--- config.mk ---
export PLATFORM = ihp-sg13g2
export DESIGN_NAME = counter_meas_ctrl
export DESIGN_NICKNAME = d
export VERILOG_FILES = /design/src/rtl/counter_meas_ctrl.sv
export SDC_FILE = /design/constraint.sdc
export NUM_CORES = 1
export LEC_CHECK = 0
export ABC_AREA = 1
export BUFFER_PORTS_ARGS = -buffer_cell sg13g2_buf_2
export CAP_MARGIN = 20
export CORE_MARGIN = 22
export CORE_UTILIZATION = 55
export CTS_BUF_LIST = sg13g2_buf_8
export CTS_CLUSTER_DIAMETER = 120
export DETAILED_ROUTE_END_ITERATION = 12
export GPL_TIMING_DRIVEN = 1
export PLACE_DENSITY = 0.84
export RECOVER_POWER = 50
export SYNTH_ARGS = -nofsm -noshare
export SYNTH_HDL_FRONTEND = slang
export SYNTH_SLANG_ARGS = --single-unit
--- constraint.sdc ---
create_clock -name clock -period 1.2 [get_ports clock]
set_input_delay 0.36 -clock clock [delete_from_list [all_inputs] [get_ports clock]]
set_output_delay 0.36 -clock clock [all_outputs]
set_load 0.005 [all_outputs]
--- src/rtl/counter_meas_ctrl.sv ---
// ---------------------------------------------------------------------------
// counter_meas_ctrl
//
// Measurement sequencer wrapped around an external 32-bit up-counter.
// A measurement proceeds as follows:
//   1. Clear the counter.
//   2. Let the counter run, gated by an external qualifier, for a
//      programmable number of cycles.
//   3. Capture the final count.
//   4. Hold the captured count behind a valid/ack handshake.
// Single-shot and auto-repeat operation are supported, and a measurement
// can be aborted at any point.
//
// Ports:
//   clock         system clock, rising edge
//   i_reset       asynchronous active-low reset
//   i_start       start request, honoured only when idle
//   i_stop        abort, overrides every other control input
//   i_auto        auto-repeat enable, sampled when a result is acknowledged
//   i_window      window length in cycles, latched when a start is accepted
//   i_sw          count qualifier, forwarded to the counter only while running
//   i_count_data  current (registered) counter value
//   o_sw          counter enable
//   o_comp_reset  counter synchronous clear
//   o_result      captured count, stable while o_valid is high
//   o_overflow    counter wrapped during the window, qualified by o_valid
//   o_valid       result available
//   i_ack         consumer accepts the result when o_valid & i_ack
//   o_busy        a measurement is in progress
// ---------------------------------------------------------------------------
module counter_meas_ctrl #(
   parameter int DATA_WIDTH = 32,
   parameter int WIN_WIDTH  = 16
) (
   input  logic                  clock,
   input  logic                  i_reset,
   input  logic                  i_start,
   input  logic                  i_stop,
   input  logic                  i_auto,
   input  logic [WIN_WIDTH-1:0]  i_window,
   input  logic                  i_sw,
   input  logic [DATA_WIDTH-1:0] i_count_data,
   output logic                  o_sw,
   output logic                  o_comp_reset,
   output logic [DATA_WIDTH-1:0] o_result,
   output logic                  o_overflow,
   output logic                  o_valid,
   input  logic                  i_ack,
   output logic                  o_busy
);

   typedef enum logic [2:0] {
      S_IDLE,
      S_CLEAR,
      S_RUN,
      S_SETTLE,
      S_DONE
   } state_t;

   state_t                  state_q,     state_d;
   logic [WIN_WIDTH-1:0]    window_q,    window_d;
   logic [WIN_WIDTH-1:0]    run_cnt_q,   run_cnt_d;
   logic                    ovf_track_q, ovf_track_d;
   logic [DATA_WIDTH-1:0]   result_q,    result_d;
   logic                    overflow_q,  overflow_d;
   logic                    valid_q,     valid_d;

   // An increment while the counter reads all-ones is exactly a wrap.
   logic count_full;
   assign count_full = &i_count_data;

   // Next-state and datapath logic. Abort is checked first so that it
   // overrides start, ack and auto-repeat in every busy or done state.
   always_comb begin
      state_d     = state_q;
      window_d    = window_q;
      run_cnt_d   = run_cnt_q;
      ovf_track_d = ovf_track_q;
      result_d    = result_q;
      overflow_d  = overflow_q;
      valid_d     = valid_q;

      if (state_q != S_IDLE && i_stop) begin
         state_d = S_IDLE;
         valid_d = 1'b0;
      end else begin
         case (state_q)
            S_IDLE: begin
               if (i_start && !i_stop) begin
                  window_d = i_window;
                  state_d  = S_CLEAR;
               end
            end

            S_CLEAR: begin
               ovf_track_d = 1'b0;
               run_cnt_d   = window_q;
               state_d     = (window_q == '0) ? S_SETTLE : S_RUN;
            end

            S_RUN: begin
               run_cnt_d = run_cnt_q - WIN_WIDTH'(1);
               if (i_sw && count_full) begin
                  ovf_track_d = 1'b1;
               end
               // The cycle in which the counter reads 1 is the last one.
               if (run_cnt_q == WIN_WIDTH'(1)) begin
                  state_d = S_SETTLE;
               end
            end

            // The counter has absorbed the last enabled increment by now.
            S_SETTLE: begin
               result_d   = i_count_data;
               overflow_d = ovf_track_q;
               valid_d    = 1'b1;
               state_d    = S_DONE;
            end

            S_DONE: begin
               if (i_ack) begin
                  valid_d = 1'b0;
                  state_d = i_auto ? S_CLEAR : S_IDLE;
               end
            end

            default: begin
               state_d = S_IDLE;
               valid_d = 1'b0;
            end
         endcase
      end
   end

   // State and result registers; reset returns everything to idle with no
   // result pending.
   always_ff @(posedge clock or negedge i_reset) begin
      if (!i_reset) begin
         state_q     <= S_IDLE;
         window_q    <= '0;
         run_cnt_q   <= '0;
         ovf_track_q <= 1'b0;
         result_q    <= '0;
         overflow_q  <= 1'b0;
         valid_q     <= 1'b0;
      end else begin
         state_q     <= state_d;
         window_q    <= window_d;
         run_cnt_q   <= run_cnt_d;
         ovf_track_q <= ovf_track_d;
         result_q    <= result_d;
         overflow_q  <= overflow_d;
         valid_q     <= valid_d;
      end
   end

   // Counter controls are decoded from the state register only; o_sw must
   // follow i_sw in the same cycle, so it stays combinational.
   assign o_sw         = (state_q == S_RUN) & i_sw;
   assign o_comp_reset = (state_q == S_IDLE) | (state_q == S_CLEAR);
   assign o_busy       = (state_q == S_CLEAR) | (state_q == S_RUN) |
                         (state_q == S_SETTLE);
   assign o_result     = result_q;
   assign o_overflow   = overflow_q;
   assign o_valid      = valid_q;

endmodule
--- ihp-sg13g2_excerpts/config.mk ---
# Excerpt of ihp-sg13g2/config.mk
# A value set with ?= is a default, which the design's own settings replace.
export DONT_USE_CELLS += \
sg13g2_lgcp_1 \
sg13g2_sighold \
sg13g2_slgcp_1 \
sg13g2_dfrbp_2
export IO_PLACER_V ?= Metal2
export IO_PLACER_H ?= Metal3
export MIN_ROUTING_LAYER    ?= Metal2
export MAX_ROUTING_LAYER    ?= Metal5
--- ihp-sg13g2_excerpts/tech.lef ---
# Excerpt of ihp-sg13g2/lef/sg13g2_tech.lef
LAYER Metal1
  TYPE ROUTING ;
  DIRECTION HORIZONTAL ;
  PITCH 0.42 ;
  WIDTH 0.16 ;
END Metal1
LAYER Metal2
  TYPE ROUTING ;
  DIRECTION VERTICAL ;
  PITCH 0.48 ;
  WIDTH 0.20 ;
END Metal2
LAYER Metal3
  TYPE ROUTING ;
  DIRECTION HORIZONTAL ;
  PITCH 0.42 ;
  WIDTH 0.20 ;
END Metal3
LAYER Metal4
  TYPE ROUTING ;
  DIRECTION VERTICAL ;
  PITCH 0.48 ;
  WIDTH 0.20 ;
END Metal4
LAYER Metal5
  TYPE ROUTING ;
  DIRECTION HORIZONTAL ;
  PITCH 0.42 ;
  WIDTH 0.20 ;
END Metal5
# Excerpt of ihp-sg13g2/lef/sg13g2_stdcell.lef
SITE CoreSite
  CLASS CORE ;
  SIZE 0.48 BY 3.78 ;
END CoreSite
--- ihp-sg13g2_excerpts/setRC.tcl ---
# Excerpt of ihp-sg13g2/setRC.tcl
# kohm/um and pF/um, for estimates until the routed wires are extracted.
set_layer_rc -layer Metal2 -resistance 2.53519E-03 -capacitance 1.69121E-04
set_layer_rc -layer Metal3 -resistance 1.54329E-03 -capacitance 1.82832E-04
set_layer_rc -layer Metal4 -resistance 6.31424E-04 -capacitance 1.66454E-04
set_layer_rc -layer Metal5 -resistance 6.84051E-04 -capacitance 8.57431E-05
set_wire_rc -signal -resistance 2.07259E-03 -capacitance 1.73072E-04
set_wire_rc -clock -resistance 2.48603E-03 -capacitance 1.44812E-04
--- ihp-sg13g2_excerpts/cells.lib ---
/* Excerpt of the cell library that the flow read, with its values unchanged. Cells: for some kinds
   of gate, the type with the most total area after synthesis of run 1. It also covers part of the
   worst setup path after synthesis of run 1. Delay tables are given for some arcs of that path, cut
   to the rows and columns near its slews and loads. Further tables are examples, with their first
   few index points only. Other cells, attributes and tables are omitted. */
/* ihp-sg13g2/lib/sg13g2_stdcell_typ_1p20V_25C.lib */
library (sg13g2_stdcell_typ_1p20V_25C) {
  delay_model : table_lookup;
  capacitive_load_unit (1,pf);
  leakage_power_unit : "1pW";
  time_unit : "1ns";
  voltage_unit : "1V";
  nom_temperature : 25;
  nom_voltage : 1.2;
  operating_conditions (sg13g2_stdcell_typ_1p20V_25C) {
    process : 1;
    temperature : 25;
    voltage : 1.2;
  }
  lu_table_template (TIMING_DELAY_7x7ds1) {
    variable_1 : input_net_transition;
    variable_2 : total_output_net_capacitance;
  }
  power_lut_template (passive_POWER_7x1ds1) {
    variable_1 : input_transition_time;
  }
  cell (sg13g2_buf_4) {
    area : 14.5152;
    pin (X) {
      direction : "output";
      function : "A";
      timing () {
        related_pin : "A";
        timing_sense : positive_unate;
        timing_type : combinational;
        cell_fall (TIMING_DELAY_7x7ds1) {
          index_1 ("0.0186, 0.0966, 0.174");
          index_2 ("0.001, 0.0936");
          values ( \
            "0.0624446, 0.126646", \
            "0.0998451, 0.165055", \
            "0.124525, 0.191821" \
          );
        }
      }
    }
    pin (A) {
      direction : "input";
      capacitance : 0.00370215;
      rise_capacitance : 0.0038592;
      fall_capacitance : 0.00354511;
    }
  }
  cell (sg13g2_dfrbpq_1) {
    area : 48.9888;
    cell_leakage_power : 510.516;
    pin (Q) {
      direction : "output";
      function : "IQ";
      timing () {
        related_pin : "CLK";
        timing_sense : non_unate;
        timing_type : rising_edge;
        cell_rise (TIMING_DELAY_7x7ds1) {
          index_1 ("0.0186, 0.0966");
          index_2 ("0.001, 0.0234, 0.039");
          values ( \
            "0.156312, 0.221556, 0.264872", \
            "0.193883, 0.259702, 0.303134" \
          );
        }
      }
    }
    pin (CLK) {
      direction : "input";
      capacitance : 0.00276968;
      rise_capacitance : 0.00296935;
      fall_capacitance : 0.00253673;
      internal_power () {
        rise_power (passive_POWER_7x1ds1) {
          index_1 ("0.0186, 0.0966");
          values ( \
            "0.0110468, 0.0106605" \
          );
        }
      }
    }
    pin (D) {
      direction : "input";
      capacitance : 0.00141962;
      rise_capacitance : 0.00140953;
      fall_capacitance : 0.00142972;
    }
    pin (RESET_B) {
      direction : "input";
      capacitance : 0.00508666;
      rise_capacitance : 0.00509659;
      fall_capacitance : 0.00507838;
    }
    ff (IQ,IQN) {
      clear : "RESET_B'";
      clocked_on : "CLK";
      next_state : "D";
    }
  }
  cell (sg13g2_inv_1) {
    area : 5.4432;
    pin (Y) {
      direction : "output";
      function : "!(A)";
      timing () {
        related_pin : "A";
        timing_sense : negative_unate;
        timing_type : combinational;
        cell_fall (TIMING_DELAY_7x7ds1) {
          index_1 ("0.0186, 0.0966");
          index_2 ("0.001, 0.0234, 0.039");
          values ( \
            "0.0198838, 0.0721482, 0.106608", \
            "0.0396842, 0.11785, 0.155482" \
          );
        }
      }
    }
    pin (A) {
      direction : "input";
      capacitance : 0.00286745;
      rise_capacitance : 0.0029192;
      fall_capacitance : 0.00281571;
    }
  }
  cell (sg13g2_inv_4) {
    area : 10.8864;
    pin (Y) {
      direction : "output";
      function : "!(A)";
      timing () {
        related_pin : "A";
        timing_sense : negative_unate;
        timing_type : combinational;
        cell_fall (TIMING_DELAY_7x7ds1) {
          index_1 ("0.174, 0.3294, 0.6408");
          index_2 ("0.001, 0.0936");
          values ( \
            "0.0399339, 0.151627", \
            "0.0498548, 0.202455", \
            "0.0632911, 0.277363" \
          );
        }
      }
    }
    pin (A) {
      direction : "input";
      capacitance : 0.0112211;
      rise_capacitance : 0.0114223;
      fall_capacitance : 0.0110198;
    }
  }
  cell (sg13g2_mux2_1) {
    area : 18.144;
    cell_leakage_power : 246.339;
    pin (X) {
      direction : "output";
      function : "(!S*A0)+(S*A1)";
    }
    pin (A0) {
      direction : "input";
      capacitance : 0.00278055;
      rise_capacitance : 0.00282301;
      fall_capacitance : 0.00273808;
    }
    pin (A1) {
      direction : "input";
      capacitance : 0.00288461;
      rise_capacitance : 0.0029269;
      fall_capacitance : 0.00284232;
    }
    pin (S) {
      direction : "input";
      capacitance : 0.00505031;
      rise_capacitance : 0.00509659;
      fall_capacitance : 0.00500403;
    }
  }
  cell (sg13g2_nand2_1) {
    area : 7.2576;
    cell_leakage_power : 81.2456;
    pin (Y) {
      direction : "output";
      function : "!(A*B)";
    }
    pin (A) {
      direction : "input";
      capacitance : 0.00288593;
      rise_capacitance : 0.00292764;
      fall_capacitance : 0.00284422;
    }
    pin (B) {
      direction : "input";
      capacitance : 0.00297812;
      rise_capacitance : 0.00309603;
      fall_capacitance : 0.0028602;
    }
  }
  cell (sg13g2_nor2_1) {
    area : 7.2576;
    cell_leakage_power : 82.9235;
    pin (Y) {
      direction : "output";
      function : "!(A+B)";
    }
    pin (A) {
      direction : "input";
      capacitance : 0.00304068;
      rise_capacitance : 0.00301218;
      fall_capacitance : 0.00306918;
    }
    pin (B) {
      direction : "input";
      capacitance : 0.00291906;
      rise_capacitance : 0.00299277;
      fall_capacitance : 0.00284534;
    }
  }
  cell (sg13g2_nor2b_1) {
    area : 9.072;
    pin (Y) {
      direction : "output";
      function : "!(A+!B_N)";
      timing () {
        related_pin : "A";
        timing_sense : negative_unate;
        timing_type : combinational;
        cell_rise (TIMING_DELAY_7x7ds1) {
          index_1 ("0.0186, 0.0966, 0.174");
          index_2 ("0.001, 0.0234");
          values ( \
            "0.035322, 0.168088", \
            "0.0582541, 0.20336", \
            "0.0706163, 0.236802" \
          );
        }
      }
    }
    pin (A) {
      direction : "input";
      capacitance : 0.00292348;
      rise_capacitance : 0.00299738;
      fall_capacitance : 0.00284958;
    }
    pin (B_N) {
      direction : "input";
      capacitance : 0.00226593;
      rise_capacitance : 0.00229613;
      fall_capacitance : 0.00223574;
    }
  }
  cell (sg13g2_nor3_2) {
    area : 16.3296;
    pin (Y) {
      direction : "output";
      function : "!(A+B+C)";
      timing () {
        related_pin : "C";
        timing_sense : negative_unate;
        timing_type : combinational;
        cell_rise (TIMING_DELAY_7x7ds1) {
          index_1 ("0.0186, 0.0966, 0.174");
          index_2 ("0.001, 0.0468, 0.078");
          values ( \
            "0.0462979, 0.253526, 0.390759", \
            "0.0695274, 0.282839, 0.420789", \
            "0.0837911, 0.313448, 0.451341" \
          );
        }
      }
    }
    pin (A) {
      direction : "input";
      capacitance : 0.00575969;
      rise_capacitance : 0.00569391;
      fall_capacitance : 0.00582547;
    }
    pin (B) {
      direction : "input";
      capacitance : 0.0057518;
      rise_capacitance : 0.00575015;
      fall_capacitance : 0.00575344;
    }
    pin (C) {
      direction : "input";
      capacitance : 0.00557185;
      rise_capacitance : 0.00574315;
      fall_capacitance : 0.00540054;
    }
  }
}
### Word level (Yosys, flattened, before mapping)

Index checks and enable logic that the tools add are counted.

| operators by class | value |
|---|---|
| multiplexer cells | 13 |
| reductions and logical operators | 16 |
| add/sub/neg operators | 1 |
| bitwise logic cells | 5 |
| eq/ne operators | 10 |

Operator list:

| operator | count |
|---|---|
| case mux 16 bit (2 select lines) | 1 |
| AND reduction 32 bit | 1 |
| == test 16 x 1 -> 1 bit (second input constant) | 1 |
| zero test 16 bit | 1 |
| subtractor 16 x 1 -> 16 bit (second input constant) | 1 |
| case mux 3 bit (5 select lines) | 1 |
| 2-to-1 mux 3 bit | 4 |
| inequality test 3 bit (second input constant) | 3 |
| AND reduction 3 bit | 3 |
| == test 3 x 2 -> 1 bit (second input constant) | 2 |
| AND reduction 2 bit | 3 |
| 2-to-1 mux 1 bit | 5 |
| == test 3 x 1 -> 1 bit (second input constant) | 1 |
| == test 3 bit (second input constant) | 1 |
| logical AND 1 bit | 3 |
| zero test 3 bit | 1 |
| OR 1 bit | 3 |
| case mux 1 bit (3 select lines) | 1 |
| nonzero test 3 bit | 1 |
| OR reduction 3 bit | 1 |
| inequality test 2 x 1 -> 1 bit (second input constant) | 1 |
| inequality test 2 bit (second input constant) | 1 |
| case mux 1 bit (2 select lines) | 1 |
| nonzero test 2 bit | 1 |
| 3 further kinds | 3 |

| storage, ports and cells | value |
|---|---|
| input port bits | 55 |
| flip-flop bits (word level) | 70 |

### Depth between registers and ports, before layout

Gate-level depths: netlist of run 1.

| depth | value |
|---|---|
| depth after elaboration | 5 |
| mapped depth | 9 |

### Worst setup path after synthesis of run 1

OpenSTA, ideal clock, no wires.

| timing path | value |
|---|---|
| path type | reg-to-output |
| start point | reg state_q[1] |
| end point | out o_sw |
| path slack | 0.102 ns |
| path buffers | 1 |
| arrival | 0.738 ns |
| stages on the path, launching flop included | 6 |
| cell sequence | dfrbpq_1 inv_1 nor3_2 inv_4 buf_4 nor2b_1 |

| between the ends | value |
|---|---|
| cells in the longest elaborated chain, start to end | 2 |

Ends and longest elaborated chain:

| what | RTL line | text |
|---|---|---|
| from (decl) | 60 | `state_t state_q, state_d;` |
| from (signal assigned) | 147 | `state_q <= state_d;` |
| == test 3 x 2 -> 1 bit | 159 | `assign o_sw = (state_q == S_RUN) & i_sw;` |
| AND 1 bit | 159 |  |
| to (decl) | 43 | `output logic o_sw,` |

No other way between the ends.

### Worst setup path after layout of run 1

Same ends and word-level chain as after synthesis.

### Cells and area after synthesis of run 1, for the excerpt's cell types

Instances and area:

| library cell | count | area of all instances (µm²) |
|---|---|---|
| dfrbpq_1 | 70 | 3,429.2 |
| mux2_1 | 31 | 562.5 |
| nand2_1 | 61 | 442.7 |
| nor2_1 | 43 | 312.1 |
| inv_1 | 42 | 228.6 |
| nor2b_1 | 3 | 27.2 |
| nor3_2 | 1 | 16.3 |
| buf_4 | 1 | 14.5 |
| inv_4 | 1 | 10.9 |
| other types (16) | 101 | 952.4 |
| all cells | 354 | 5,996.5 |

### Worst setup path after synthesis of run 1, arc by arc

OpenSTA, ideal clock, no wires.

| launch | value |
|---|---|
| path type | reg-to-output |
| launch clock arrival | 0.0000 ns |

Arcs:

| library cell | pins | edge in and out | input transition (ns) | load capacitance (pF) | cell delay (ns) | arrival at the output (ns) |
|---|---|---|---|---|---|---|
| dfrbpq_1 | CLK->Q | rise->rise | 0.0000 | 0.0120 | 0.1793 | 0.1793 |
| inv_1 | A->Y | rise->fall | 0.0594 | 0.0083 | 0.0516 | 0.2309 |
| nor3_2 | C->Y | fall->rise | 0.0389 | 0.0426 | 0.2421 | 0.4730 |
| inv_4 | A->Y | rise->fall | 0.2969 | 0.0298 | 0.0925 | 0.5656 |
| buf_4 | A->X | fall->fall | 0.0707 | 0.0294 | 0.1073 | 0.6729 |
| nor2b_1 | A->Y | fall->rise | 0.0385 | 0.0050 | 0.0654 | 0.7383 |

| at the end point | value |
|---|---|
| arrival | 0.7383 ns |
| data required time | 0.8400 ns |
| path slack | 0.1017 ns |

==> results of run 1 <==
-- final timing paths --
| kind | from | end | slack (ns) | cells after the start |
|---|---|---|---|---|
| worst max register to register | state_q[1] | o_valid | 0.08 | 9 |
| max in group asynchronous | i_reset | o_result[6] | 0.22 | 3 |
| worst min register to register | o_result[6] | o_result[6] | 0.29 | 2 |
| worst min-delay path | o_result[6] | o_result[6] | 0.29 | 2 |
| worst max-delay path | state_q[1] | o_sw | 0.05 | 5 |
| min in group asynchronous | i_reset | window_q[9] | 0.43 | 1 |
-- layout make-up --
cell class | instances | share of cell area [%]
timing repair buffer | 139 | 16.1
inverter | 44 | 3.27
sequential | 70 | 45.2
multi-input combinational | 229 | 29.5
clock buffer | 17 | 5.28
clock inverter | 10 | 0.716
-- power by group through the flow --
stage | registers (mW) | logic [mW] | clock network [mW]
after CTS | 4.99 | 2.20 | 1.71
after detailed placement | 5.01 | 2.16 | 0
after global placement | 4.97 | 2.07 | 0
after floorplan | 4.91 | 1.19 | 0
after global routing | 5.07 | 2.46 | 1.80
final | 5.00 | 2.21 | 1.69
-- kinds of logic (layout without fill, tap and decap cells) --
kind of cell,count (synthesis),in the layout,synth area share [%]
AO/OA/AOI/OAI,47,47,7.29
buffers and inverters,55,210,5.66
flip-flops,70,70,57.2
multiplexers,31,31,9.38
AND/OR/NAND/NOR,151,151,20.5
-- layout by cell type (no fill, tap or decap), drive strengths merged --
cell	n
mux2	31
nor4	4
nand2	62
buf	156
dfrbpq	70
inv	54
and2	1
nand3b	2
nor3	12
nand4	9
a22oi	3
nor2	47
nor2b	3
nand3	8
o21ai	19
a21oi	25
nand2b	3
-- metal layers --
| layer | part of all wire, % | global-route usage (%) | vias to the layer above |
|---|---|---|---|
| Metal1 | - | - | 1521 |
| Metal2 | 59 | 23.8 | 1350 |
| Metal3 | 38 | 11.5 | 65 |
| Metal4 | 2.3 | 0.149 | 2 |
| Metal5 | 0.098 | 0 | - |
-- metrics by stage --
stage | area [um^2] | TNS, ns
6_report | 7600 | 0
5_1_grt | 7600 | -0.0159
4_1_cts | 7580 | 0
3_5_place_dp | 7110 | 0
3_3_place_gp | 7110 | 0
2_1_floorplan | 6000 | 0
-- worst min-delay path: stages, from the launching register on --
cell and delay, ns:
dfrbpq_1 0.17, nand2_1 0.04, o21ai_1 0.04
-- registers in the layout, summed over array words and instances (netlist names) --
register     flops
state_q          3
o_result        32
o_overflow       1
run_cnt_q       16
ovf_track_q      1
o_valid          1
window_q        16
-- repair_timing --
item	4_1_cts	5_1_grt
pin swaps	1	2
setup buffers	1	6
setup endpoints to repair	1	24
resized for setup	1	7
hold buffers	0	0
==> flow_summary_export.csv, run 1 <==
group,metric,value,unit
run_status,status,"complete, but fails checks",
run_status,violations,"fanout limit",
synth,syn_inst,354,
grt,antenna_found_initial,0,
pwr,p_leak,246,nW
worst_setup_path,arrival,0.79,ns
pwr,power_frac_comb,24.9,%
timing,hold_violations,0,
timing,max_freq,867,MHz
synth,ys_types,25,
grt,grt_max_degree,17,
timing,fin_crit_sh,96.1,%
worst_setup_path,path_class,"reg -> out",
final_layout,syn_to_final_growth,26.7,%
final_layout,multiInputGateArea,0.00224,mm^2
drt,num_vias,2938,
floorplan,fp.coreArea,0.0106,mm^2
drt,wl_metal4,310,um
worst_setup_path,path_delay_family,"flip-flops",
pwr,irDropWorstVdd,0.00809,V
final_layout,fin_util,71.5,%
synth,synth_area_leaders,"dfrbpq_1 57%, mux2_1 9.4%, nand2_1 7.4%",
pwr,power,8.91,mW
synth,synth_fp_nets,409,
timing,drv_fanout,1,
synth,yosysMostFrequentCell,"dfrbpq_1",
place,dp_cells,475,
worst_setup_path,crit_fanout,3,
synth,yosysTopAreaCellShare,57.2,%
drt,drcViolationCount,0,
timing,setup_violations,0,
clocking,cts_buffers,17,
final_layout,num-fill-cells,461,
worst_setup_path,required,0.84,ns
timing,relSlewSlack,90.8,%
floorplan,top_level_ports,92,
drt,finalWirelength,13.3,mm
floorplan,tap_cells,0,
worst_setup_path,start_kind,"flip-flop",
timing,fin_worst_skew,0.00303,ns
final_layout,final_cells,509,
timing,setup_ws,0.0463,ns
drt,post_drt_via_cell_ratio,5.77,
final_layout,area.sequential,0.00343,mm^2
clocking,cts_tree,"done",
timing,final_max_slew_viol_count,0,
grt,grt-ovfl-total,0,
synth,yosys_register_bits,70,
pwr,switchingPower,2.19,mW
pwr,cellPowerDensity,1170,mW/mm^2
worst_setup_path,crit_chain,"inv_2 > nor3_2 > inv_4 > nor2b_1 > buf_2",
timing,worstMarginPinSlew,0.230,ns
pwr,seqPwrFrac,56.1,%
synth,syn_area,0.00600,mm^2
drt,avgRoutedWirePerCell,26.1,um
job,max_cap_violations,0,
worst_setup_path,path_buf_inv,3,
place,dp_slack,0.0141,ns
grt,grt_util_all_layers,8.45,%
timing,fin_crit,1.15,ns
floorplan,die_w,148,um
final_layout,layout-drive-gt1-share,26.7,%
grt,grt_pass1_vias,3009,
drt,first_pass_iters,4,
synth,ys.flop_type,"dfrbpq_1",
synth,synth_area_per_cell,16.9,um^2
synth,yosysSeqAreaShare,57.2,%
floorplan,die_h,148,um
drt,antenna_left,0,
worst_setup_path,cpMaxStageDelayCell,"dfrbpq_2",
pwr,p_int,6.72,mW
drt,drt-metal2-wl,7.88,mm
grt,grt_pass1_wl,20.4,mm
drt,metal3WireLength,5.10,mm
drt,dr.first_iter.drc_count,195,
floorplan,start_util,56.4,%
place,dpl.hpwl,10.7,mm
floorplan,dieArea,0.0220,mm^2
clocking,clk_latency,0.22,ns
place,gp_congestion,0.540,
pwr,swShare,24.6,%
timing,hold_ws,0.290,ns
worst_setup_path,max_stage_delay,0.20,ns
clocking,clkTransAtPathRegs,0.03,ns
final_layout,n_antenna_cell,0,
clocking,cts-root-buf,"buf_8",
final_layout,fin_nets,556,
worst_hold_path,holdCritPathClass,"reg -> reg",
synth,synthTopCellsByCount,"70 x dfrbpq_1, 61 x nand2_1, 43 x nor2_1",
floorplan,rows,27,
clocking,clkSinkCount,70,
clocking,htreeDepth,4,
worst_setup_path,end_kind,"output port",
place,port_buffers,91,
synth,yosys.area.top_type,"dfrbpq_1",
clocking,clk_path_buf_depth,2,
pwr,pwr-share-clk,19.0,%
synth,synth.yosys.warnings,1,
(Power assumes the default switching activity.)
==> run 2, diff against run 1 <==
REMOVE_ABC_BUFFERS = 1   (was not set)
SETUP_SLACK_MARGIN = 0.2   (was not set)
==> flow_summary_export.csv, run 2 (synthesized netlist as in run 1, its figures left out) <==
group,metric,value,unit
grt,grt_pass1_vias,3018,
pwr,p_leak,225,nW
final_layout,final_common_cell,"buf_2",
floorplan,die_w,148,um
worst_setup_path,path_delay_family,"buffers and inverters",
drt,finalWirelength,15.5,mm
floorplan,top_level_ports,92,
final_layout,final_cell_area,0.00821,mm^2
run_status,status,"complete, but fails checks",
final_layout,n_antenna_cell,0,
worst_hold_path,holdCritPathClass,"reg -> reg",
clocking,cts_buffers,17,
clocking,clk_path_buf_depth,2,
pwr,cellPowerDensity,1150,mW/mm^2
clocking,clkTransAtPathRegs,0.03,ns
grt,grt_max_degree,17,
floorplan,start_util,56.4,%
worst_setup_path,crit_fanout,8,
timing,fin_crit,1.22,ns
clocking,cts-root-buf,"buf_8",
worst_setup_path,rrSetupSlack,-0.02,ns
place,port_buffers,91,
drt,antenna_left,0,
final_layout,layout_common_cells,"84 x buf_2, 64 x dfrbpq_1, 61 x buf_1",
job,max_cap_violations,0,
final_layout,largest_register_ffs,32,
drt,dr.first_iter.drc_count,346,
final_layout,fin_util,77.2,%
floorplan,rows,27,
worst_setup_path,start_kind,"flip-flop",
clocking,cts_tree,"done",
place,gp_congestion,0.509,
worst_setup_path,crit_chain,"buf_1 > buf_8 > nand2_1 > nand3_1 > buf_4 > buf_4 > buf_4 > o21ai_1 > nor2b_2",
pwr,irDropWorstVdd,0.0126,V
clocking,clk_latency,0.23,ns
timing,relSlewSlack,90.3,%
drt,drt-metal2-wl,8.62,mm
final_layout,fin_nets,583,
clocking,htreeDepth,4,
floorplan,die_h,148,um
floorplan,dieArea,0.0220,mm^2
grt,grt-ovfl-total,0,
final_layout,layout-drive-gt1-share,34.9,%
floorplan,tap_cells,0,
grt,antenna_found_initial,0,
clocking,clkSinkCount,70,
final_layout,area.sequential,0.00344,mm^2
timing,fin_crit_sh,101,%
timing,drv_fanout,1,
timing,max_freq,823,MHz
drt,drcViolationCount,0,
floorplan,fp.coreArea,0.0106,mm^2
drt,avgRoutedWirePerCell,29.0,um
worst_setup_path,cpMaxStageDelayCell,"dfrbpq_2",
timing,worstMarginPinSlew,0.244,ns
worst_setup_path,max_stage_delay,0.20,ns
drt,metal3WireLength,5.51,mm
timing,fin_worst_skew,0.00783,ns
grt,grt_util_all_layers,8.56,%
timing,setup_ws,-0.0155,ns
final_layout,multiInputGateArea,0.00244,mm^2
drt,first_pass_iters,4,
place,dpl.hpwl,10.3,mm
timing,rsz0062_at_grt,"yes",
drt,post_drt_via_cell_ratio,6.23,
final_layout,syn_to_final_growth,36.9,%
worst_setup_path,cpMostUsedCell,"buf_4",
worst_setup_path,path_class,"reg -> reg",
worst_setup_path,required,1.31,ns
worst_setup_path,arrival,1.32,ns
timing,hold_violations,0,
timing,final_max_slew_viol_count,0,
place,dpl-instance-area,0.00716,mm^2
timing,setup_violations,1,
final_layout,num-fill-cells,398,
clocking,cts-hold-fix-buffers,0,
grt,grt_pass1_wl,20.7,mm
run_status,violations,"fanout limit, setup timing",
worst_setup_path,end_kind,"flip-flop",
drt,num_vias,3338,
worst_setup_path,path_buf_inv,5,
drt,wl_metal4,1.40,mm
==> run 2: changes by cell type in the layout (fill, tap and decap cells not counted), sizes merged <==
cell / delta
buf: +27
==> run 2: worst paths after layout <==
path | depth (start not counted) | to | start
worst max-delay path | 9 | run_cnt_q[2] | state_q[1]
worst min-delay path | 2 | o_result[7] | o_result[7]
worst max register to register | 9 | run_cnt_q[2] | state_q[1]
worst min register to register | 2 | o_result[7] | o_result[7]
max in group asynchronous | 3 | o_result[29] | i_reset
min in group asynchronous | 1 | window_q[3] | i_reset
==> run 2: area by class of cell <==
class	instances	area share, %
clock buffers	17	4.88
flip-flops and latches	70	41.9
multi-input cells	229	29.7
inverters	44	3.12
clock inverters	10	0.663
repair buffers	166	19.7
==> run 2: stage by stage <==
| stage | hold slack (ns) | setup TNS, ns | setup WS [ns] | cells | power, mW |
|---|---|---|---|---|---|
| after global routing | 0.290 | -0.292 | -0.0558 | 536 | 9.89 |
| after global placement | 0.276 | 0 | 0.0191 | 473 | 7.05 |
| final | 0.286 | -0.0155 | -0.0155 | 536 | 9.47 |
| after floorplan | 0.269 | -15.07 | -0.401 | 343 | 6.07 |
| after detailed placement | 0.282 | -0.239 | -0.110 | 473 | 7.17 |
| after CTS | 0.291 | 0 | 0.0380 | 518 | 9.10 |
==> run 2: repair_timing <==
item	in CTS	in global routing
cloned	0	0
gates resized for setup	33	47
setup buffers	18	18
hold endpoints to repair	0	0
endpoints found under the setup margin	34	72
pin swaps	9	15
==> run 2: tightest hold or removal path, cell delays in order, from the launching register on <==
cell,delay (ns)
dfrbpq_1,0.18
nand2_1,0.04
o21ai_1,0.04
==> run 2: routing by layer <==
| layer | vias up | part of all wire [%] | GRT usage, % |
|---|---|---|---|
| Metal4 | 0 | 9.0 | 0.106 |
| Metal3 | 196 | 35 | 10.9 |
| Metal1 | 1585 | - | - |
| Metal5 | - | 0 | 0 |
| Metal2 | 1557 | 56 | 25.1 |
==> run 2: report_power, final <==
part | switching (mW) | total [mW] | internal (mW)
combinational | 1.43 | 2.74 | 1.32
clock | 0.664 | 1.72 | 1.05
sequential | 0.405 | 5.01 | 4.60
